Note: the PDK is modified. The flow below ran on IHP SG13G2 with a modified .lib file, in which the cells' delays, pin capacitances and power were randomly rescaled. The results are therefore not those of the original IHP SG13G2. The other PDK files (.lef, .gds, wire RC) are unchanged.

$ cat src/rtl/spi_data_gen_if.sv
`timescale 1ns/1ps
// Word handshake between the stimulus generator and the SPI transmitter's
// parallel data input: valid/data from the generator, ready from the transmitter.
interface spi_data_gen_if #(
    parameter int unsigned P_DATA_WIDTH = 8
);
    logic                    valid;
    logic                    ready;
    logic [P_DATA_WIDTH-1:0] data;

    modport master (output valid, output data, input ready);
    modport slave  (input valid, input data, output ready);
endinterface

$ cat src/rtl/spi_data_gen.sv
`timescale 1ns/1ps
// Burst stimulus generator for the SPI transmitter: counter, LFSR, walking-one
// or constant words over valid/ready, with fixed-length or stop-terminated bursts.
module spi_data_gen #(
    parameter int unsigned P_DATA_WIDTH  = 8,
    parameter int unsigned P_BURST_WIDTH = 8,
    parameter int unsigned P_LFSR_SEED   = 1
) (
    input  logic                     clk_100,
    input  logic                     a_rst_n,
    input  logic                     s_rst,
    input  logic [1:0]               mode,
    input  logic [P_DATA_WIDTH-1:0]  pattern,
    input  logic [P_BURST_WIDTH-1:0] burst_len,
    input  logic                     start_send,
    input  logic                     stop,
    input  logic                     next_count,
    output logic                     busy,
    output logic                     done,
    output logic [P_BURST_WIDTH-1:0] sent_cnt,
    spi_data_gen_if.master           tx
);
    localparam int unsigned W = P_DATA_WIDTH;
    localparam logic [W-1:0] SEED_RAW = W'(P_LFSR_SEED);
    // An all-zero LFSR would lock up, so a zero seed is promoted to 1.
    localparam logic [W-1:0] SEED = (SEED_RAW == '0) ? W'(1) : SEED_RAW;

    localparam logic [1:0] M_CNT   = 2'd0;
    localparam logic [1:0] M_LFSR  = 2'd1;
    localparam logic [1:0] M_WALK  = 2'd2;
    localparam logic [1:0] M_CONST = 2'd3;

    typedef enum logic [1:0] {S_IDLE, S_SEND, S_DONE} state_t;

    state_t                   state_reg, state_next;
    logic [1:0]               mode_reg, mode_next;
    logic [W-1:0]             pattern_reg, pattern_next;
    logic [P_BURST_WIDTH-1:0] burst_len_reg, burst_len_next;
    logic [P_BURST_WIDTH-1:0] sent_cnt_reg, sent_cnt_next;
    logic [W-1:0]             data_reg, data_next;
    logic                     stop_reg, stop_next;
    logic [W-1:0]             cnt_reg, cnt_next;
    logic [W-1:0]             lfsr_reg, lfsr_next;
    logic [W-1:0]             walk_reg, walk_next;

    logic                     send_valid;
    logic                     hs;
    logic                     last_word;
    logic                     adv_en;
    logic                     lfsr_fb;
    logic [W-1:0]             cnt_step, lfsr_step, walk_step;
    logic [W-1:0]             step_data, start_data;
    logic [P_BURST_WIDTH-1:0] sent_inc;

    generate
        if (W == 8) begin : g_lfsr8
            assign lfsr_fb = lfsr_reg[7] ^ lfsr_reg[5] ^ lfsr_reg[4] ^ lfsr_reg[3];
        end else if (W == 16) begin : g_lfsr16
            assign lfsr_fb = lfsr_reg[15] ^ lfsr_reg[14] ^ lfsr_reg[12] ^ lfsr_reg[3];
        end else if (W == 32) begin : g_lfsr32
            assign lfsr_fb = lfsr_reg[31] ^ lfsr_reg[21] ^ lfsr_reg[1] ^ lfsr_reg[0];
        end else begin : g_lfsr_bad
            $error("spi_data_gen: LFSR pattern supports P_DATA_WIDTH of 8, 16 or 32 only");
            assign lfsr_fb = 1'b0;
        end
    endgenerate

    genvar gi;
    generate
        for (gi = 0; gi < W; gi++) begin : g_walk
            assign walk_step[gi] = walk_reg[(gi + W - 1) % W];
        end
    endgenerate

    assign cnt_step  = cnt_reg + 1'b1;
    assign lfsr_step = {lfsr_reg[W-2:0], lfsr_fb};
    assign sent_inc  = sent_cnt_reg + 1'b1;

    assign hs        = send_valid && tx.ready;
    assign last_word = ((burst_len_reg != '0) && (sent_inc == burst_len_reg)) || stop || stop_reg;
    // start_send outranks next_count, so an IDLE step only happens without a start.
    assign adv_en    = ((state_reg == S_IDLE) && !start_send && next_count) ||
                       ((state_reg == S_SEND) && hs);

    always_comb begin
        step_data = pattern_reg;
        case (mode_reg)
            M_CNT:   step_data = cnt_step;
            M_LFSR:  step_data = lfsr_step;
            M_WALK:  step_data = walk_step;
            default: step_data = pattern_reg;
        endcase
    end

    always_comb begin
        start_data = pattern;
        case (mode)
            M_CNT:   start_data = cnt_reg;
            M_LFSR:  start_data = lfsr_reg;
            M_WALK:  start_data = walk_reg;
            default: start_data = pattern;
        endcase
    end

    // FSM: state register
    always_ff @(posedge clk_100 or negedge a_rst_n) begin
        if (!a_rst_n) begin
            state_reg <= S_IDLE;
        end else begin
            state_reg <= state_next;
        end
    end

    // FSM: next state
    always_comb begin
        state_next = state_reg;
        case (state_reg)
            S_IDLE:  if (start_send) state_next = S_SEND;
            S_SEND:  if (hs && last_word) state_next = S_DONE;
            S_DONE:  state_next = S_IDLE;
            default: state_next = S_IDLE;
        endcase
        if (s_rst) state_next = S_IDLE;
    end

    // FSM: outputs
    always_comb begin
        send_valid = (state_reg == S_SEND);
        busy       = (state_reg == S_SEND);
        done       = (state_reg == S_DONE);
    end

    always_comb begin
        mode_next      = mode_reg;
        pattern_next   = pattern_reg;
        burst_len_next = burst_len_reg;
        sent_cnt_next  = sent_cnt_reg;
        data_next      = data_reg;
        stop_next      = stop_reg;
        cnt_next       = cnt_reg;
        lfsr_next      = lfsr_reg;
        walk_next      = walk_reg;

        if (adv_en) begin
            case (mode_reg)
                M_CNT:   cnt_next  = cnt_step;
                M_LFSR:  lfsr_next = lfsr_step;
                M_WALK:  walk_next = walk_step;
                default: ;
            endcase
        end

        case (state_reg)
            S_IDLE: begin
                if (start_send) begin
                    mode_next      = mode;
                    pattern_next   = pattern;
                    burst_len_next = burst_len;
                    sent_cnt_next  = '0;
                    data_next      = start_data;
                end
            end
            S_SEND: begin
                if (hs) begin
                    sent_cnt_next = sent_inc;
                    // The final word stays on data after the burst ends.
                    if (!last_word) data_next = step_data;
                end else if (stop) begin
                    stop_next = 1'b1;
                end
            end
            S_DONE:  stop_next = 1'b0;
            default: ;
        endcase

        if (s_rst) begin
            mode_next      = M_CNT;
            pattern_next   = '0;
            burst_len_next = '0;
            sent_cnt_next  = '0;
            data_next      = '0;
            stop_next      = 1'b0;
            cnt_next       = '0;
            lfsr_next      = SEED;
            walk_next      = W'(1);
        end
    end

    always_ff @(posedge clk_100 or negedge a_rst_n) begin
        if (!a_rst_n) begin
            mode_reg      <= M_CNT;
            pattern_reg   <= '0;
            burst_len_reg <= '0;
            sent_cnt_reg  <= '0;
            data_reg      <= '0;
            stop_reg      <= 1'b0;
            cnt_reg       <= '0;
            lfsr_reg      <= SEED;
            walk_reg      <= W'(1);
        end else begin
            mode_reg      <= mode_next;
            pattern_reg   <= pattern_next;
            burst_len_reg <= burst_len_next;
            sent_cnt_reg  <= sent_cnt_next;
            data_reg      <= data_next;
            stop_reg      <= stop_next;
            cnt_reg       <= cnt_next;
            lfsr_reg      <= lfsr_next;
            walk_reg      <= walk_next;
        end
    end

    assign tx.valid = send_valid;
    assign tx.data  = data_reg;
    assign sent_cnt = sent_cnt_reg;
endmodule

$ cat src/flat_wrapper.sv
// flat-port wrapper written by rule: the top's interface ports become plain ports
module spi_data_gen_flat 
#(
    parameter int unsigned P_DATA_WIDTH  = 8,
    parameter int unsigned P_BURST_WIDTH = 8,
    parameter int unsigned P_LFSR_SEED   = 1
)
  (clk_100, a_rst_n, s_rst, mode, pattern, burst_len, start_send, stop, next_count, busy, done, sent_cnt, tx_valid, tx_data, tx_ready);
  spi_data_gen_if #(.P_DATA_WIDTH(P_DATA_WIDTH)) tx_i ();
  input  logic clk_100;
  input  logic a_rst_n;
  input  logic s_rst;
  input  logic [1:0] mode;
  input  logic [P_DATA_WIDTH-1:0] pattern;
  input  logic [P_BURST_WIDTH-1:0] burst_len;
  input  logic start_send;
  input  logic stop;
  input  logic next_count;
  output logic busy;
  output logic done;
  output logic [P_BURST_WIDTH-1:0] sent_cnt;
  output wire logic [$bits(tx_i.valid)-1:0] tx_valid;
  output wire logic [$bits(tx_i.data)-1:0] tx_data;
  input wire logic [$bits(tx_i.ready)-1:0] tx_ready;
  assign tx_valid = tx_i.valid;
  assign tx_data = tx_i.data;
  assign tx_i.ready = tx_ready;
  spi_data_gen #(.P_DATA_WIDTH(P_DATA_WIDTH), .P_BURST_WIDTH(P_BURST_WIDTH), .P_LFSR_SEED(P_LFSR_SEED)) u_core (.clk_100(clk_100), .a_rst_n(a_rst_n), .s_rst(s_rst), .mode(mode), .pattern(pattern), .burst_len(burst_len), .start_send(start_send), .stop(stop), .next_count(next_count), .busy(busy), .done(done), .sent_cnt(sent_cnt), .tx(tx_i));
endmodule
$ cat config.mk
export PLATFORM = ihp-sg13g2
export DESIGN_NAME = spi_data_gen_flat
export DESIGN_NICKNAME = d
export VERILOG_FILES = /design/src/rtl/spi_data_gen_if.sv /design/src/rtl/spi_data_gen.sv /design/src/flat_wrapper.sv
export SDC_FILE = /design/constraint.sdc
export NUM_CORES = 1
export LEC_CHECK = 0
export ABC_AREA = 1
export BUFFER_PORTS_ARGS = -buffer_cell sg13g2_buf_4
export CAP_MARGIN = 20
export CORE_MARGIN = 25
export CORE_UTILIZATION = 35
export CTS_CLUSTER_DIAMETER = 80
export DETAILED_ROUTE_END_ITERATION = 10
export LIB_FILES = /design/modified/sg13g2_stdcell_typ_1p20V_25C.lib
export PLACE_DENSITY = 0.63
export REMOVE_ABC_BUFFERS = 1
export SYNTH_ARGS = -nofsm -noshare
export SYNTH_HDL_FRONTEND = slang
export SYNTH_SLANG_ARGS = --single-unit
$ cat constraint.sdc
create_clock -name clk_100 -period 1.2 [get_ports clk_100]
set_input_delay 0.18 -clock clk_100 [delete_from_list [all_inputs] [get_ports clk_100]]
set_output_delay 0.18 -clock clk_100 [all_outputs]
set_load 0.01 [all_outputs]
$ cat ihp-sg13g2_excerpts/config.mk
# Excerpt of ihp-sg13g2/config.mk
# A value set with ?= is a default, which the design's own settings replace.
export DONT_USE_CELLS += \
sg13g2_lgcp_1 \
sg13g2_sighold \
sg13g2_slgcp_1 \
sg13g2_dfrbp_2
export MIN_ROUTING_LAYER    ?= Metal2
export MAX_ROUTING_LAYER    ?= Metal5
$ cat ihp-sg13g2_excerpts/tech.lef
# Excerpt of ihp-sg13g2/lef/sg13g2_tech.lef
LAYER Metal1
  TYPE ROUTING ;
  DIRECTION HORIZONTAL ;
  PITCH 0.42 ;
  WIDTH 0.16 ;
END Metal1
LAYER Metal2
  TYPE ROUTING ;
  DIRECTION VERTICAL ;
  PITCH 0.48 ;
  WIDTH 0.20 ;
END Metal2
LAYER Metal3
  TYPE ROUTING ;
  DIRECTION HORIZONTAL ;
  PITCH 0.42 ;
  WIDTH 0.20 ;
END Metal3
LAYER Metal4
  TYPE ROUTING ;
  DIRECTION VERTICAL ;
  PITCH 0.48 ;
  WIDTH 0.20 ;
END Metal4
LAYER Metal5
  TYPE ROUTING ;
  DIRECTION HORIZONTAL ;
  PITCH 0.42 ;
  WIDTH 0.20 ;
END Metal5
# Excerpt of ihp-sg13g2/lef/sg13g2_stdcell.lef
SITE CoreSite
  CLASS CORE ;
  SIZE 0.48 BY 3.78 ;
END CoreSite
$ cat ihp-sg13g2_excerpts/setRC.tcl
# Excerpt of ihp-sg13g2/setRC.tcl
# Resistance in kohm and capacitance in pF, per um of wire. Final timing uses extracted values instead.
set_layer_rc -layer Metal2 -resistance 2.53519E-03 -capacitance 1.69121E-04
set_layer_rc -layer Metal3 -resistance 1.54329E-03 -capacitance 1.82832E-04
set_layer_rc -layer Metal4 -resistance 6.31424E-04 -capacitance 1.66454E-04
set_layer_rc -layer Metal5 -resistance 6.84051E-04 -capacitance 8.57431E-05
set_wire_rc -signal -resistance 2.07259E-03 -capacitance 1.73072E-04
set_wire_rc -clock -resistance 2.48603E-03 -capacitance 1.44812E-04
$ cat ihp-sg13g2_excerpts/modified/cells.lib
/* modified .lib (not the original values) */
/* An excerpt, not the whole library; the values are the modified ones that the flow read. Cells:
   for some kinds of gate, the type with the most instances after synthesis (run 1). Some cells of
   the worst setup path after layout (run 1) are included. Delay tables are given for some arcs of
   that path, cut to the rows and columns near its slews and loads. Further tables are examples,
   with their first few index points only. Other cells, attributes and tables are omitted. */
/* /design/modified/sg13g2_stdcell_typ_1p20V_25C.lib (modified) */
library (sg13g2_stdcell_typ_1p20V_25C) {
  delay_model : table_lookup;
  capacitive_load_unit (1,pf);
  leakage_power_unit : "1pW";
  time_unit : "1ns";
  voltage_unit : "1V";
  nom_voltage : 1.2;
  power_lut_template (POWER_7x7ds1) {
    variable_1 : input_transition_time;
    variable_2 : total_output_net_capacitance;
  }
  lu_table_template (TIMING_DELAY_7x7ds1) {
    variable_1 : input_net_transition;
    variable_2 : total_output_net_capacitance;
  }
  power_lut_template (passive_POWER_7x1ds1) {
    variable_1 : input_transition_time;
  }
  cell (sg13g2_a21oi_1) {
    area : 9.072;
    cell_leakage_power : 164.847;
    pin (Y) {
      direction : "output";
      function : "!((A1*A2)+B1)";
      timing () {
        related_pin : "A1";
        timing_sense : negative_unate;
        timing_type : combinational;
        cell_rise (TIMING_DELAY_7x7ds1) {
          index_1 ("0.0186, 0.0966, 0.174");
          index_2 ("0.001, 0.0234");
          values ( \
            "0.0375282, 0.142962", \
            "0.0581182, 0.16893", \
            "0.0693893, 0.190762" \
          );
        }
      }
    }
    pin (A1) {
      direction : "input";
      capacitance : 0.00280295;
      rise_capacitance : 0.00277691;
      fall_capacitance : 0.00282899;
    }
    pin (A2) {
      direction : "input";
      capacitance : 0.00283603;
      rise_capacitance : 0.00287911;
      fall_capacitance : 0.00279294;
    }
    pin (B1) {
      direction : "input";
      capacitance : 0.00267681;
      rise_capacitance : 0.00274238;
      fall_capacitance : 0.00261124;
    }
  }
  cell (sg13g2_and2_1) {
    area : 9.072;
    cell_leakage_power : 253.202;
    pin (X) {
      direction : "output";
      function : "(A*B)";
      timing () {
        related_pin : "A";
        timing_sense : positive_unate;
        timing_type : combinational;
        cell_rise (TIMING_DELAY_7x7ds1) {
          index_1 ("0.0186, 0.0966, 0.174");
          index_2 ("0.001, 0.0234, 0.039");
          values ( \
            "0.0424304, 0.0864525, 0.114422", \
            "0.0630318, 0.107677, 0.135598", \
            "0.076551, 0.121725, 0.149791" \
          );
        }
      }
    }
    pin (A) {
      direction : "input";
      capacitance : 0.00254256;
      rise_capacitance : 0.00254437;
      fall_capacitance : 0.00254074;
    }
    pin (B) {
      direction : "input";
      capacitance : 0.00253612;
      rise_capacitance : 0.0025895;
      fall_capacitance : 0.00248274;
    }
  }
  cell (sg13g2_buf_1) {
    area : 7.2576;
    cell_leakage_power : 113.627;
    pin (X) {
      direction : "output";
      function : "A";
      timing () {
        related_pin : "A";
        timing_sense : positive_unate;
        timing_type : combinational;
        cell_fall (TIMING_DELAY_7x7ds1) {
          index_1 ("0.0186, 0.0966");
          index_2 ("0.001, 0.0234");
          values ( \
            "0.0405777, 0.0830761", \
            "0.0658206, 0.109445" \
          );
        }
      }
    }
    pin (A) {
      direction : "input";
      capacitance : 0.00196915;
      rise_capacitance : 0.00199468;
      fall_capacitance : 0.00194362;
    }
  }
  cell (sg13g2_dfrbpq_1) {
    area : 48.9888;
    cell_leakage_power : 704.512;
    pin (Q) {
      direction : "output";
      function : "IQ";
      timing () {
        related_pin : "CLK";
        timing_sense : non_unate;
        timing_type : rising_edge;
        cell_rise (TIMING_DELAY_7x7ds1) {
          index_1 ("0.0186, 0.0966");
          index_2 ("0.001, 0.0234, 0.039");
          values ( \
            "0.165691, 0.234849, 0.280764", \
            "0.205516, 0.275284, 0.321322" \
          );
        }
      }
    }
    pin (CLK) {
      direction : "input";
      capacitance : 0.00210496;
      rise_capacitance : 0.00225671;
      fall_capacitance : 0.00192791;
      internal_power () {
        rise_power (passive_POWER_7x1ds1) {
          index_1 ("0.0186, 0.0966");
          values ( \
            "0.00784323, 0.00756895" \
          );
        }
      }
    }
    pin (D) {
      direction : "input";
      capacitance : 0.00107891;
      rise_capacitance : 0.00107124;
      fall_capacitance : 0.00108659;
    }
    pin (RESET_B) {
      direction : "input";
      capacitance : 0.00386586;
      rise_capacitance : 0.00387341;
      fall_capacitance : 0.00385957;
    }
    ff (IQ,IQN) {
      clear : "RESET_B'";
      clocked_on : "CLK";
      next_state : "D";
    }
  }
  cell (sg13g2_inv_1) {
    area : 5.4432;
    cell_leakage_power : 88.2045;
    pin (Y) {
      direction : "output";
      function : "!(A)";
    }
    pin (A) {
      direction : "input";
      capacitance : 0.00203589;
      rise_capacitance : 0.00207263;
      fall_capacitance : 0.00199915;
    }
  }
  cell (sg13g2_inv_2) {
    area : 7.2576;
    pin (Y) {
      direction : "output";
      function : "!(A)";
      timing () {
        related_pin : "A";
        timing_sense : negative_unate;
        timing_type : combinational;
        cell_fall (TIMING_DELAY_7x7ds1) {
          index_1 ("0.0186, 0.0966");
          index_2 ("0.001, 0.0468");
          values ( \
            "0.0160916, 0.0666502", \
            "0.0318228, 0.109042" \
          );
        }
      }
    }
    pin (A) {
      direction : "input";
      capacitance : 0.00402916;
      rise_capacitance : 0.00410124;
      fall_capacitance : 0.00395708;
    }
  }
  cell (sg13g2_nand2_1) {
    area : 7.2576;
    cell_leakage_power : 154.367;
    pin (Y) {
      direction : "output";
      function : "!(A*B)";
      internal_power () {
        related_pin : "B";
        rise_power (POWER_7x7ds1) {
          index_1 ("0.0186, 0.0966");
          index_2 ("0.001, 0.0234, 0.039");
          values ( \
            "0.00151534, 0.00162995, 0.00161078", \
            "0.00139683, 0.0015242, 0.00152824" \
          );
        }
      }
    }
    pin (A) {
      direction : "input";
      capacitance : 0.00303023;
      rise_capacitance : 0.00307402;
      fall_capacitance : 0.00298643;
    }
    pin (B) {
      direction : "input";
      capacitance : 0.00312703;
      rise_capacitance : 0.00325083;
      fall_capacitance : 0.00300321;
    }
  }
  cell (sg13g2_nand2_2) {
    area : 10.8864;
    pin (Y) {
      direction : "output";
      function : "!(A*B)";
      timing () {
        related_pin : "A";
        timing_sense : negative_unate;
        timing_type : combinational;
        cell_rise (TIMING_DELAY_7x7ds1) {
          index_1 ("0.0186, 0.0966");
          index_2 ("0.001, 0.0468");
          values ( \
            "0.0128802, 0.0546167", \
            "0.0245523, 0.0814918" \
          );
        }
      }
    }
    pin (A) {
      direction : "input";
      capacitance : 0.0058712;
      rise_capacitance : 0.00596843;
      fall_capacitance : 0.00577398;
    }
    pin (B) {
      direction : "input";
      capacitance : 0.00599879;
      rise_capacitance : 0.00624993;
      fall_capacitance : 0.00574765;
    }
  }
  cell (sg13g2_nor2_1) {
    area : 7.2576;
    cell_leakage_power : 82.0943;
    pin (Y) {
      direction : "output";
      function : "!(A+B)";
    }
    pin (A) {
      direction : "input";
      capacitance : 0.00331434;
      rise_capacitance : 0.00328328;
      fall_capacitance : 0.00334541;
    }
    pin (B) {
      direction : "input";
      capacitance : 0.00318178;
      rise_capacitance : 0.00326212;
      fall_capacitance : 0.00310142;
    }
  }
  cell (sg13g2_nor2_2) {
    area : 10.8864;
    pin (Y) {
      direction : "output";
      function : "!(A+B)";
      timing () {
        related_pin : "B";
        timing_sense : negative_unate;
        timing_type : combinational;
        cell_rise (TIMING_DELAY_7x7ds1) {
          index_1 ("0.0186, 0.0966, 0.174");
          index_2 ("0.001, 0.0234, 0.039");
          values ( \
            "0.0208108, 0.0665425, 0.0971333", \
            "0.0345619, 0.0892721, 0.12055", \
            "0.0416378, 0.108281, 0.142325" \
          );
        }
      }
    }
    pin (A) {
      direction : "input";
      capacitance : 0.00632562;
      rise_capacitance : 0.00627578;
      fall_capacitance : 0.00637545;
    }
    pin (B) {
      direction : "input";
      capacitance : 0.00610871;
      rise_capacitance : 0.00626872;
      fall_capacitance : 0.00594869;
    }
  }
  cell (sg13g2_o21ai_1) {
    area : 9.072;
    cell_leakage_power : 113.976;
    pin (Y) {
      direction : "output";
      function : "!((A1+A2)*B1)";
      timing () {
        related_pin : "A1";
        timing_sense : negative_unate;
        timing_type : combinational;
        cell_rise (TIMING_DELAY_7x7ds1) {
          index_1 ("0.0186, 0.0966");
          index_2 ("0.001, 0.0234, 0.039");
          values ( \
            "0.0688467, 0.230336, 0.340914", \
            "0.0982087, 0.263713, 0.374582" \
          );
        }
      }
      internal_power () {
        related_pin : "B1";
        rise_power (POWER_7x7ds1) {
          index_1 ("0.0186, 0.0966, 0.174");
          index_2 ("0.001, 0.0234");
          values ( \
            "0.00107021, 0.00139475", \
            "0.000973288, 0.00124559", \
            "0.00106699, 0.00115418" \
          );
        }
      }
    }
    pin (A1) {
      direction : "input";
      capacitance : 0.00273096;
      rise_capacitance : 0.00280599;
      fall_capacitance : 0.00265593;
    }
    pin (A2) {
      direction : "input";
      capacitance : 0.00270589;
      rise_capacitance : 0.00285731;
      fall_capacitance : 0.00255446;
    }
    pin (B1) {
      direction : "input";
      capacitance : 0.0025998;
      rise_capacitance : 0.00267269;
      fall_capacitance : 0.00252691;
    }
  }
  cell (sg13g2_xnor2_1) {
    area : 14.5152;
    cell_leakage_power : 344.738;
    pin (Y) {
      direction : "output";
      function : "!(A^B)";
      timing () {
        related_pin : "A";
        timing_sense : non_unate;
        timing_type : combinational;
        cell_rise (TIMING_DELAY_7x7ds1) {
          index_1 ("0.0186, 0.0966");
          index_2 ("0.001, 0.0234");
          values ( \
            "0.0435169, 0.149132", \
            "0.0655502, 0.174866" \
          );
        }
      }
    }
    pin (A) {
      direction : "input";
      capacitance : 0.00511583;
      rise_capacitance : 0.00514603;
      fall_capacitance : 0.00508563;
    }
    pin (B) {
      direction : "input";
      capacitance : 0.00463036;
      rise_capacitance : 0.00464975;
      fall_capacitance : 0.00461098;
    }
  }
}
The following results are with the modified .lib, not the original.
## Word-level counts from Yosys, hierarchy flattened

Index checks and enable logic that the tools add are counted.

- Bits of input ports: 25
- Register bits: 61
- Output and inout bits: 19

- Reduce and logical (&&, ||, !) cells: 30
- $add $sub $neg: 2
- Bitwise logic cells: 3
- Multiplexer cells: 37
- Equal/unequal tests: 13

Operators by type and width:

| kind | count |
|---|---|
| $mux W8 | 22 |
| $pmux W8 S3 | 2 |
| $pmux W8 S2 | 2 |
| $ne A3 B3 Y1 const B | 6 |
| $add A8 B1 Y8 const B | 2 |
| $mux W2 | 6 |
| $reduce_bool A2 Y1 | 6 |
| $reduce_and A2 Y1 | 5 |
| $eq A8 B8 Y1 | 1 |
| $reduce_bool A8 Y1 | 1 |
| $eq A2 B1 Y1 const B | 3 |
| $eq A2 B2 Y1 const B | 3 |
| $logic_and A1 B1 Y1 | 6 |
| $logic_not A2 Y1 | 3 |
| $reduce_and A3 Y1 | 2 |
| $reduce_bool A3 Y1 | 2 |
| $pmux W2 S2 | 1 |
| $reduce_and A4 Y1 | 1 |
| $logic_or A1 B1 Y1 | 3 |
| $mux W1 | 3 |
| $xor A1 B1 Y1 | 3 |
| $pmux W1 S2 | 1 |
| $logic_not A1 Y1 | 1 |

## Logic depth before layout (Yosys ltp)

Gate-level depths: netlist (run 1).

- Depth in word-level cells: 9
- Mapped depth: 15
- Mapped depth without buffers: 15

## Worst setup path after synthesis (run 1)

Ideal clock, no wire load.

- Path type: reg-to-reg
- Start: register u_core.sent_cnt_reg[0] (netlist: u_core.sent_cnt[0])
- End: register u_core.data_reg[0] (netlist: u_core.tx.data[0])
- Stages on the path, launching flop included: 13
- Path buffers: 0
- Arrival time: 825 ps
- Slack: 255 ps
- Setup time: 120 ps
- Period minus slack after synthesis: 945 ps
- Path through: dfrbpq_1 -> nand3_1 -> nor2_2 -> nand3_1 -> nand2b_1 -> nand2_2 -> xnor2_1 -> nand3_1 -> nand2_2 -> nand2_2 -> nand2_2 -> nand2_1 -> nand2_1

- Longest elaborated chain between the ends: 7

RTL lines:

| item | line | source |
|---|---|---|
| start, declared | spi_data_gen.sv:39 | `logic [P_BURST_WIDTH-1:0] sent_cnt_reg, sent_cnt_next;` |
| start signal, assigned | spi_data_gen.sv:204 | `sent_cnt_reg <= sent_cnt_next;` |
| $add A8 B1 Y8 | spi_data_gen.sv:77 | `assign sent_inc = sent_cnt_reg + 1'b1;` |
| $eq A8 B8 Y1 | spi_data_gen.sv:80 | `assign last_word = ((burst_len_reg != '0) && (sent_inc == burst_len_reg)) \|\| stop \|\| stop_reg;` |
| $logic_and A1 B1 Y1 | spi_data_gen.sv:80 |  |
| $logic_or A1 B1 Y1 (2 in a row) | spi_data_gen.sv:80 |  |
| $ne A3 B3 Y1 (no line) | n/a |  |
| $reduce_and A4 Y1 (no line) | n/a |  |
| end signal, assigned | spi_data_gen.sv:205 | `data_reg <= data_next;` |
| end, declared | spi_data_gen.sv:40 | `logic [W-1:0] data_reg, data_next;` |

No other way between the ends.
A chain may end at the register's enable or synchronous reset.

## Final worst setup path (run 1)

- Start: register u_core.sent_cnt_reg[0] (netlist: u_core.sent_cnt[0])
- End: register u_core.data_reg[4] (netlist: u_core.tx.data[4])

Same word-level chain as after synthesis.

## The excerpt's cells in the synthesized netlist (run 1)

Cells by type:

| cell | count | area (µm²) |
|---|---|---|
| nand2_1 | 110 | 798.3 |
| inv_1 | 66 | 359.3 |
| dfrbpq_1 | 61 | 2988.3 |
| o21ai_1 | 57 | 517.1 |
| nor2_1 | 22 | 159.7 |
| xnor2_1 | 9 | 130.6 |
| a21oi_1 | 9 | 81.6 |
| nand2_2 | 7 | 76.2 |
| nor2_2 | 5 | 54.4 |
| buf_1 | 4 | 29.0 |
| inv_2 | 4 | 29.0 |
| and2_1 | 2 | 18.1 |
| types not in the excerpt (15) | 87 | 899.6 |
| all cells | 443 | 6141.4 |

## Slew, load and delay along the final worst setup path (run 1)

With extracted wires. A load is pins plus wire; the timer also models wire resistance, so a delay can differ from the table's value at that load.

- Path type: reg-to-reg
- Launch clock arrival: 0.2326 ns

Arcs:

| cell | pins | edge in and out | input wire delay (ns) | input transition (ns) | fanout | load capacitance (pF) | arc delay (ns) |
|---|---|---|---|---|---|---|---|
| dfrbpq_1 | CLK -> Q | rise -> rise | 0.0000 | 0.0212 | 5 | 0.0223 | 0.2326 |
| nand3_1 | A -> Y | rise -> fall | 0.0002 | 0.1031 | 4 | 0.0223 | 0.1339 |
| nor2_2 | B -> Y | fall -> rise | 0.0002 | 0.1307 | 3 | 0.0176 | 0.0821 |
| inv_2 | A -> Y | rise -> fall | 0.0002 | 0.0702 | 3 | 0.0162 | 0.0490 |
| nand2_2 | A -> Y | fall -> rise | 0.0002 | 0.0360 | 2 | 0.0108 | 0.0251 |
| nand3_1 | A -> Y | rise -> fall | 0.0002 | 0.0255 | 1 | 0.0052 | 0.0454 |
| nand2_1 | B -> Y | fall -> rise | 0.0001 | 0.0429 | 1 | 0.0066 | 0.0326 |
| nand2_1 | B -> Y | rise -> fall | 0.0001 | 0.0271 | 1 | 0.0044 | 0.0330 |
| nor2_1 | A -> Y | fall -> rise | 0.0000 | 0.0244 | 1 | 0.0050 | 0.0450 |
| nand3_1 | A -> Y | rise -> fall | 0.0000 | 0.0404 | 1 | 0.0094 | 0.0652 |
| nand2_2 | A -> Y | fall -> rise | 0.0002 | 0.0632 | 2 | 0.0127 | 0.0323 |
| nand2_2 | A -> Y | rise -> fall | 0.0002 | 0.0265 | 5 | 0.0195 | 0.0450 |
| buf_1 | A -> X | fall -> fall | 0.0001 | 0.0482 | 5 | 0.0195 | 0.0856 |
| nand3_1 | A -> Y | fall -> rise | 0.0001 | 0.0530 | 1 | 0.0061 | 0.0330 |
| nand2_1 | B -> Y | rise -> fall | 0.0001 | 0.0333 | 1 | 0.0038 | 0.0324 |

- Arrival time: 1.2065 ns
- Data required time: 1.3144 ns
- Slack: 0.1079 ns

The following results are with the modified .lib, not the original.
==> impl_metrics.py, run 1 <==
metrics = {
    "outcome": {
        "status": "finished, violations left",
        "violations": "max-fanout violations",
    },
    "place": {
        "finalWeightedCongestion": 0.5331,
        "post-dp-hpwl_mm": 10.80,
        "io_buffers": 43,
        "post-place-ws_ns": 0.1130,
    },
    "sta": {
        "worst_slew_pin_slew_ns": 0.1986,
        "max-slew-margin-rel": 0.9208,
        "finalSetupTns_ns": 0,
        "setup_ws_ns": 0.1079,
        "fin_crit_sh": 0.9101,
        "fin_crit_ns": 1.092,
        "finalMaxSlewViolations": 0,
        "max_freq_ghz": 0.9156,
        "setup_viol": 0,
        "grt_setup_unrepaired": "no",
        "finClkSkew_ns": 0.005255,
        "fanout_violations": 1,
        "hold_viol": 0,
    },
    "route": {
        "drtIter0Drc": 143,
        "drc": 0,
        "wl_per_cell_um": 25.18,
        "via_per_inst": 5.807,
        "totalWireLength_mm": 13.32,
        "firstDrtPassIters": 4,
        "dr_total_vias": 3072,
        "postRouteAntennaNets": 0,
    },
    "global_routing": {
        "grt_use_metal2": 0.1415,
        "grt_pass1_vias": 3183,
        "overflow": 0,
        "grt.busiest_layer": "Metal2",
        "antenna_found_initial": 0,
        "grt_usage": 0.05663,
        "grt_pass1_wl_mm": 21.18,
        "use_metal4": 0,
        "grt_use_metal3": 0.09059,
        "grt_max_degree": 17,
    },
    "setup_path": {
        "crit_start": "u_core.sent_cnt[0]",
        "criticalPathCategory": "register to register",
        "rrSetupSlack_ns": 0.11,
        "crit_end": "u_core.tx.data[4]",
        "startpoint_type": "register",
        "reg2reg_depth": 14,
        "cp_max_fo": 5,
        "required_ns": 1.31,
        "end_kind": "register",
        "cp.arrival_ns": 1.21,
        "r2r_end": "u_core.tx.data[4]",
        "rr_startpoint": "u_core.sent_cnt[0]",
    },
    "final_layout": {
        "drive_above_1_share": 0.1607,
        "area_growth_pct": 19.53,
        "antenna_cells": 0,
        "layout_common_cells": "nand2_1 (110), inv_1 (66), dfrbpq_1 (61), o21ai_1 (57), nand3_1 (46)",
        "fillers": 1070,
        "final_nets": 553,
        "final_common_cell": "nand2_1",
    },
    "clock_network": {
        "cts_made_buffers": 17,
        "clk-insertion-delay-late_ns": 0.24,
        "hold_buffers": 0,
        "clk_path_buf_depth": 2,
        "cts.sinks": 61,
        "cts_resized": 0,
        "cts_tree": "built",
        "htree_num_levels": 4,
        "cts-root-buf": "buf_4",
        "post-cts-setup-buffers": 0,
        "path_clk_slew_ns": 0.02,
    },
    "power_and_ir_drop": {
        "p_leak_uw": 1.091,
        "vdd_drop_max_uv": 10990,
        "p_per_area_nw_per_um2": 634.6,
    },
    "die": {
        "die_h_um": 182.5,
        "tapCellCount": 0,
        "std_cell_rows": 34,
        "die_area_um2": 33300,
        "fp.coreArea_um2": 16960,
        "start_util": 0.3620,
        "die-width_um": 182.5,
        "io_pins": 44,
    },
    "hold_path": {
        "hold_path_class": "input pin to register",
    },
    "logic_synthesis": {
        "syn_avg_cell_area_um2": 13.86,
        "synth-seq-cells": 61,
        "yosysSeqAreaShare": 0.4866,
        "synth_top_cell_by_area": "dfrbpq_1",
        "ys_types": 27,
        "ys_warn_count": 1,
        "synth.cell_area_um2": 6142,
        "yosysTopAreaCellShare": 0.4866,
        "yosys-top-cells-area": "dfrbpq_1 (49%), nand2_1 (13%), o21ai_1 (8.4%)",
        "synthCells": 443,
    },
    "flow_run": {
        "drv_cap": 0,
    },
}
## layout make-up
| type | count | area (µm²) | area share |
|---|---|---|---|
| Clock buffer | 20 | 419.1 | 0.05709 |
| Inverter | 70 | 388.3 | 0.05289 |
| Sequential cell | 61 | 2988 | 0.4071 |
| Multi-Input combinational cell | 305 | 2703 | 0.3683 |
| Timing Repair Buffer | 73 | 841.9 | 0.1147 |
## metal layers
metal   wire [µm]  share of wire
Metal3       6019           0.45
Metal5          0              0
Metal2       7129           0.54
Metal4        169          0.013
## cells in the mapped netlist
cell        n
nor3_1      2
a21oi_2     5
nand4_1     5
nor3_2      1
nor2_1     22
nor4_1      1
nor2_2      5
a221oi_1    5
dfrbpq_1   61
nand2_1   110
buf_2       2
nand3b_1    1
xnor2_1     9
nand2b_1    5
and2_1      2
nand2_2     7
buf_4       1
a21oi_1     9
nor2b_1     2
a22oi_1     8
xor2_1      2
a21o_1      1
inv_2       4
inv_1      66
o21ai_1    57
nand3_1    46
buf_1       4
## worst max-delay path, cell delays in order (launching register included)
cell	delay, ns
dfrbpq_1	0.23
nand3_1	0.13
nor2_2	0.08
inv_2	0.05
nand2_2	0.03
nand3_1	0.05
nand2_1	0.03
nand2_1	0.03
nor2_1	0.04
nand3_1	0.07
nand2_2	0.03
nand2_2	0.04
buf_1	0.09
nand3_1	0.03
nand2_1	0.03
## through the flow
step | hold WS [ns] | area, µm² | total power, µW | utilization | instances
after detailed placement | 0.2630 | 6922 | 3075 | 0.4080 | 509
final | 0.07857 | 7341 | 4658 | 0.4327 | 529
after floorplan | 0.2323 | 6080 | 2705 | - | 436
after global placement | 0.2573 | 6922 | 3065 | 0.4080 | 509
after global routing | 0.06075 | 7341 | 4898 | 0.4327 | 529
after CTS | 0.06750 | 7341 | 4686 | 0.4327 | 529
## power by group
part / internal (µW) / switching, µW / total, µW
sequential: 2190 / 126 / 2310
combinational: 297 / 457 / 754
clock: 1090 / 499 / 1590
## logic make-up (layout without fill, tap and decap cells)
family / after synthesis / count (layout) / synth area share
compound gates: 85 / 85 / 0.1373
xor+xnor: 11 / 11 / 0.02600
buf+inv: 77 / 163 / 0.07327
flops: 61 / 61 / 0.4866
simple gates: 209 / 209 / 0.2768
## worst min-delay path by stage
stage	slack, ns	cells after the start	to	startpoint
after floorplan	0.23	1	u_core.stop_reg	s_rst
after global placement	0.26	2	u_core.tx.data[0]	u_core.tx.data[0]
after detailed placement	0.26	2	u_core.tx.data[2]	u_core.tx.data[2]
after CTS	0.07	3	u_core.state_reg[1]	tx_ready
after global routing	0.06	3	u_core.pattern_reg[6]	pattern[6]
final	0.08	3	u_core.state_reg[1]	tx_ready
No activity file was read; power rests on OpenSTA's default activity.
==> run 2, diff against run 1 <==
- clock period: 1.2 -> 1.4 ns (I/O delays scaled with it)
The following results are with the modified .lib, not the original.
==> run 2 against run 1 <==
Non-clock buffer count down 4. Sequential cell count is the same. Total power decreased by 14%. Hold slack better by 0.035 ns. First-iteration DRC count increased by 34%. Clock-buffer cell count is the same. Cell count shrank 0.76%. The flow still finishes with violations (max-fanout violations). Die area stayed put. Utilization is 0.17 points lower. Clock skew shrank 0.0014 ns. Worst setup slack gained 0.16 ns. Clock power shrank 13%.
==> impl_metrics.py, run 2 (same netlist as run 1, synthesis figures left out) <==
metrics = {
    "final_layout": {
        "drive_above_1_share": 0.1619,
        "final_common_cell": "nand2_1",
        "area_growth_pct": 19.05,
        "post-route-util": 0.4310,
        "antenna_cells": 0,
        "instances_no_fill": 525,
        "layout_common_cells": "nand2_1 (110), inv_1 (66), dfrbpq_1 (61), o21ai_1 (57), nand3_1 (46)",
        "fillers": 1041,
        "final_nets": 549,
    },
    "setup_path": {
        "startpoint_type": "register",
        "required_ns": 1.51,
        "criticalPathCategory": "register to register",
        "end_kind": "register",
        "cp_max_fo": 8,
        "cp.arrival_ns": 1.25,
    },
    "route": {
        "wl_per_cell_um": 25.25,
        "firstDrtPassIters": 4,
        "totalWireLength_mm": 13.26,
        "drtIter0Drc": 192,
        "drc": 0,
        "via_per_inst": 5.943,
        "postRouteAntennaNets": 0,
        "dr_total_vias": 3120,
    },
    "sta": {
        "max_freq_ghz": 0.8822,
        "hold_viol": 0,
        "finalSetupTns_ns": 0,
        "finalMaxSlewViolations": 0,
        "fin_crit_ns": 1.134,
        "finClkSkew_ns": 0.003869,
        "max-slew-margin-rel": 0.9127,
        "fin_crit_sh": 0.8097,
        "grt_setup_unrepaired": "no",
        "fanout_violations": 1,
        "worst_slew_pin_slew_ns": 0.2189,
        "setup_viol": 0,
    },
    "place": {
        "io_buffers": 43,
        "dp_cells": 505,
        "finalWeightedCongestion": 0.5247,
        "post-dp-hpwl_mm": 10.64,
    },
    "die": {
        "die_area_um2": 33300,
        "io_pins": 44,
        "die_h_um": 182.5,
        "fp.coreArea_um2": 16960,
        "tapCellCount": 0,
        "die-width_um": 182.5,
        "std_cell_rows": 34,
        "start_util": 0.3620,
    },
    "outcome": {
        "status": "finished, violations left",
        "violations": "max-fanout violations",
    },
    "power_and_ir_drop": {
        "p_per_area_nw_per_um2": 549.8,
        "vdd_drop_max_uv": 5609,
        "p_leak_uw": 1.104,
        "p_total_uw": 4020,
    },
    "global_routing": {
        "grt_pass1_vias": 3289,
        "grt_max_degree": 17,
        "grt_pass1_wl_mm": 21.47,
        "antenna_found_initial": 0,
        "overflow": 0,
        "grt_usage": 0.05666,
    },
    "clock_network": {
        "path_clk_slew_ns": 0.02,
        "cts_resized": 0,
        "cts_made_buffers": 17,
        "post-cts-setup-buffers": 0,
        "clk-insertion-delay-late_ns": 0.23,
        "cts_tree": "built",
        "clk_path_buf_depth": 2,
        "hold_buffers": 0,
        "cts.sinks": 61,
        "cts-root-buf": "buf_4",
        "htree_num_levels": 4,
    },
    "hold_path": {
        "hold_path_class": "input pin to register",
    },
    "flow_run": {
        "drv_cap": 0,
    },
}
## run 2: changes by cell type in the layout (fill, tap and decap cells not counted)
cell / previous run / this run
buf_1: 30 / 26
## run 2: area by class of cell
class	count	area (µm²)	area share
timing repair buffer	69	812.9	0.1112
multi-input combinational	305	2703	0.3697
clock buffer	20	419.1	0.05732
inverter	70	388.3	0.05310
sequential	61	2988	0.4087
## run 2: final timing paths
kind | from | endpoint | slack [ns] | depth (start not counted)
setup / recovery | u_core.sent_cnt[0] | u_core.tx.data[0] | 0.27 | 15
hold / removal | burst_len[4] | u_core.burst_len_reg[4] | 0.11 | 3
setup reg to reg | u_core.sent_cnt[0] | u_core.tx.data[0] | 0.27 | 15
hold reg to reg | u_core.tx.data[6] | u_core.tx.data[6] | 0.27 | 2
max in group asynchronous | a_rst_n | u_core.tx.data[2] | 0.89 | 3
min in group asynchronous | a_rst_n | u_core.pattern_reg[6] | 0.18 | 1
## run 2: worst max-delay path: stages, from the launching register on
cell	delay, ns
dfrbpq_1	0.23
nand3_1	0.13
nor2_2	0.08
inv_2	0.05
nand3_1	0.03
nand2_1	0.04
nor2_1	0.04
nand2_1	0.04
nor2_1	0.05
nand3_1	0.06
nand2_2	0.03
nand2_2	0.03
buf_1	0.10
nand2_2	0.06
nand2_1	0.03
nand2_1	0.02
## run 2: routing by layer
layer | vias to the layer above | part of all wire | GRT usage | wire, µm
Metal1 | 1654 | - | - | -
Metal2 | 1404 | 0.50 | 0.1368 | 6644
Metal3 | 62 | 0.47 | 0.09432 | 6184
Metal4 | 0 | 0.032 | 0 | 426
Metal5 | - | 0 | 0 | 0
## run 2: where the power goes
group	internal, µW	switching, µW
Combinational	252	397
Sequential	1870	110
Clock	936	450
## run 2: metrics by stage
stage / setup WS (ns) / hold slack [ns] / instance area [µm²]
2_1_floorplan: 0.4037 / 0.2572 / 6080
3_3_place_gp: 0.3285 / 0.2615 / 6893
3_5_place_dp: 0.2824 / 0.2601 / 6893
4_1_cts: 0.2682 / 0.1018 / 7312
5_1_grt: 0.1567 / 0.1030 / 7312
6_report: 0.2664 / 0.1135 / 7312
==> run 3, diff against run 2 <==
- ABC_AREA: 1 -> 0
- clock period: 1.4 -> 1.1 ns (I/O delays scaled with it)
The following results are with the modified .lib, not the original.
==> run 3 against run 2 <==
The flow still finishes with violations (max-fanout violations). Die area increased by 2.8%. Sequential power increased by 22%. Global-route usage increased by 0.36 points. Sequential cell count unchanged. Via count increased by 8.6%. Critical path type unchanged. Largest power group unchanged. Highest routed layer unchanged.
==> impl_metrics.py, run 3 <==
metrics = {
    "power_and_ir_drop": {
        "p_seq_frac": 0.479,
        "switching_share": 0.2238,
        "combinationalPowerShare": 0.173,
        "intPower_uw": 3903,
        "p_leak_uw": 1.112,
        "p_per_area_nw_per_um2": 634.2,
        "p_clk_frac": 0.348,
        "power_switching_uw": 1125,
        "vdd_drop_max_uv": 10670,
    },
    "sta": {
        "finalMaxSlewViolations": 0,
        "finClkSkew_ns": 0.009313,
        "fin_crit_sh": 0.9745,
        "hold_viol": 0,
        "fanout_violations": 1,
        "fin_crit_ns": 1.072,
        "worst_slew_pin_slew_ns": 0.1695,
        "grt_setup_unrepaired": "yes",
        "max_freq_ghz": 0.9328,
        "max-slew-margin-rel": 0.9324,
        "setup_viol": 0,
    },
    "logic_synthesis": {
        "syn_avg_cell_area_um2": 16.43,
        "yosysSeqAreaShare": 0.4688,
        "synth_compound_area_frac": 0.2002,
        "synth-seq-cells": 61,
        "synthXorXnorAreaFrac": 0.02049,
        "synth_top_flop_cell": "dfrbpq_1",
        "synthMuxAreaShare": 0.09649,
        "synthSimpleGateAreaFrac": 0.1528,
        "yosysTopAreaCellShare": 0.4688,
        "yosysMostFrequentCell": "dfrbpq_1",
        "yosys-top-cells-area": "dfrbpq_1 (47%), o21ai_1 (7.5%), a22oi_1 (5.6%)",
        "ys_warn_count": 1,
        "ys_types": 31,
        "synth_top_cell_by_area": "dfrbpq_1",
        "synth.cells.most_frequent": "dfrbpq_1 (61), o21ai_1 (53), nand2_1 (36), a22oi_1 (33), inv_1 (30)",
        "synth_comb_area_leader": "compound AO/OA/AOI/OAI gates",
        "synth.cell_area_um2": 6376,
        "synthCells": 388,
    },
    "die": {
        "die_area_um2": 34210,
        "start_util": 0.3586,
        "tapCellCount": 0,
        "die_h_um": 185.0,
        "std_cell_rows": 35,
        "die-width_um": 185.0,
        "io_pins": 44,
        "fp.coreArea_um2": 17780,
    },
    "route": {
        "dr_total_vias": 3388,
        "via_per_inst": 6.528,
        "firstDrtPassIters": 4,
        "totalWireLength_mm": 14.81,
        "drc": 0,
        "wl_per_cell_um": 28.54,
        "postRouteAntennaNets": 0,
        "drtIter0Drc": 205,
    },
    "global_routing": {
        "grt_max_degree": 17,
        "grt_pass1_vias": 3389,
        "grt_usage": 0.06030,
        "antenna_found_initial": 0,
        "grt_pass1_wl_mm": 22.92,
        "overflow": 0,
    },
    "clock_network": {
        "cts_tree": "built",
        "clk-insertion-delay-late_ns": 0.24,
        "hold_buffers": 0,
        "cts_made_buffers": 17,
        "path_clk_slew_ns": 0.02,
        "cts.sinks": 61,
        "cts-root-buf": "buf_4",
        "clk_path_buf_depth": 2,
        "htree_num_levels": 4,
    },
    "final_layout": {
        "final_nets": 543,
        "layout_common_cells": "buf_1 (76), dfrbpq_1 (59), o21ai_1 (53), buf_4 (45), nand2_1 (36)",
        "postLayoutCellArea_um2": 7929,
        "drive_above_1_share": 0.1676,
        "post-route-util": 0.4459,
        "antenna_cells": 0,
        "area_growth_pct": 24.36,
        "final_common_cell": "buf_1",
    },
    "place": {
        "dpl_cell_area_um2": 7412,
        "post-dp-hpwl_mm": 11.76,
        "finalWeightedCongestion": 0.5123,
        "io_buffers": 43,
    },
    "outcome": {
        "status": "finished, violations left",
        "violations": "max-fanout violations",
    },
    "setup_path": {
        "criticalPathCategory": "register to register",
        "cp_num_buf_inv": 4,
        "rrSetupSlack_ns": 0.03,
        "cpMostUsedCell": "buf_2",
        "end_kind": "register",
        "cp_top_family": "buffers and inverters",
        "cp.arrival_ns": 1.18,
        "crit_path_max_incr_delay_ns": 0.19,
        "critical_path.cell_chain": "buf_2, xor2_1, buf_1, a221oi_1, buf_2, nor4_2, a21oi_2, buf_8, mux2_1",
        "cp_slowest_cell": "dfrbpq_1",
        "cp_max_fo": 8,
        "startpoint_type": "register",
        "required_ns": 1.21,
    },
    "hold_path": {
        "hold_path_class": "input pin to register",
    },
    "flow_run": {
        "drv_cap": 0,
    },
}
==> run 3: changes by cell type after synthesis, moves of 14 or more <==
cell / previous run / this run
mux2_1: 0 / 15
buf_1: 4 / 18
inv_1: 66 / 30
a21oi_1: 9 / 25
nand3_1: 46 / 7
a22oi_1: 8 / 33
nand2_1: 110 / 36
==> run 3: cells by family (layout without fill, tap and decap cells) <==
group	after synthesis	count (layout)
and+or+nand+nor	114	114
DFF	61	61
xor gates and xnor gates	9	9
muxes	24	24
AOI/OAI and AO/OA	126	126
buffers and inverters	54	185
==> run 3: repair_timing <==
| item | 4_1_cts | 5_1_grt |
|---|---|---|
| gates resized for setup | 3 | 11 |
| gates cloned | 0 | 0 |
| setup buffers | 1 | 5 |
| pin swaps | 1 | 7 |
| endpoints found under the setup margin | 9 | 35 |
==> run 3: worst register-to-register path: stages (launching register included) <==
cell	delay, ns
dfrbpq_1	0.19
buf_2	0.06
xor2_1	0.12
buf_1	0.07
a221oi_1	0.05
buf_2	0.08
nor4_2	0.10
a21oi_2	0.06
buf_8	0.07
mux2_1	0.13
==> run 3: final timing paths <==
| path | from | to | depth (start not counted) |
|---|---|---|---|
| min | s_rst | u_core.stop_reg | 2 |
| min reg2reg | u_core.pattern_reg[5] | u_core.pattern_reg[5] | 2 |
| max in group asynchronous | a_rst_n | u_core.tx.data[7] | 3 |
| max reg2reg | u_core.sent_cnt[2] | u_core.tx.data[4] | 9 |
| min in group asynchronous | a_rst_n | u_core.cnt_reg[2] | 1 |
| max | u_core.sent_cnt[2] | u_core.tx.data[4] | 9 |
==> run 3: cell type report <==
type                       instances  area (µm²)
clock buffer                      20       419.1
inverter                          31       170.6
multi-input combinational        273        3016
timing repair buffer             134        1332
fill                            1099        9852
sequential                        61        2992
==> run 3: per-layer routing <==
| layer | GRT usage | wire [µm] |
|---|---|---|
| Metal2 | 0.1496 | 7605 |
| Metal3 | 0.09726 | 6771 |
| Metal4 | 0 | 435 |
| Metal5 | 0 | 0 |
==> run 3: through the flow <==
step	instances	setup slack (ns)	hold WS, ns	total power (µW)	TNS [ns]
finish	519	0.02801	0.06106	5029	0
global route	519	-0.03946	0.04361	5283	-0.2446
CTS	514	0.0001379	0.05347	5052	0
detailed placement	493	-0.01349	0.2859	3263	-0.03886
global placement	493	0.01257	0.2784	3247	0
floorplan	365	-0.1290	0.2149	2799	-1.027
==> run 3: power by group through the flow <==
stage	logic, µW	registers, µW	clock network (µW)
detailed placement	837	2430	0
global placement	828	2420	0
global route	967	2430	1890
CTS	851	2410	1790
floorplan	364	2440	0
finish	868	2410	1750
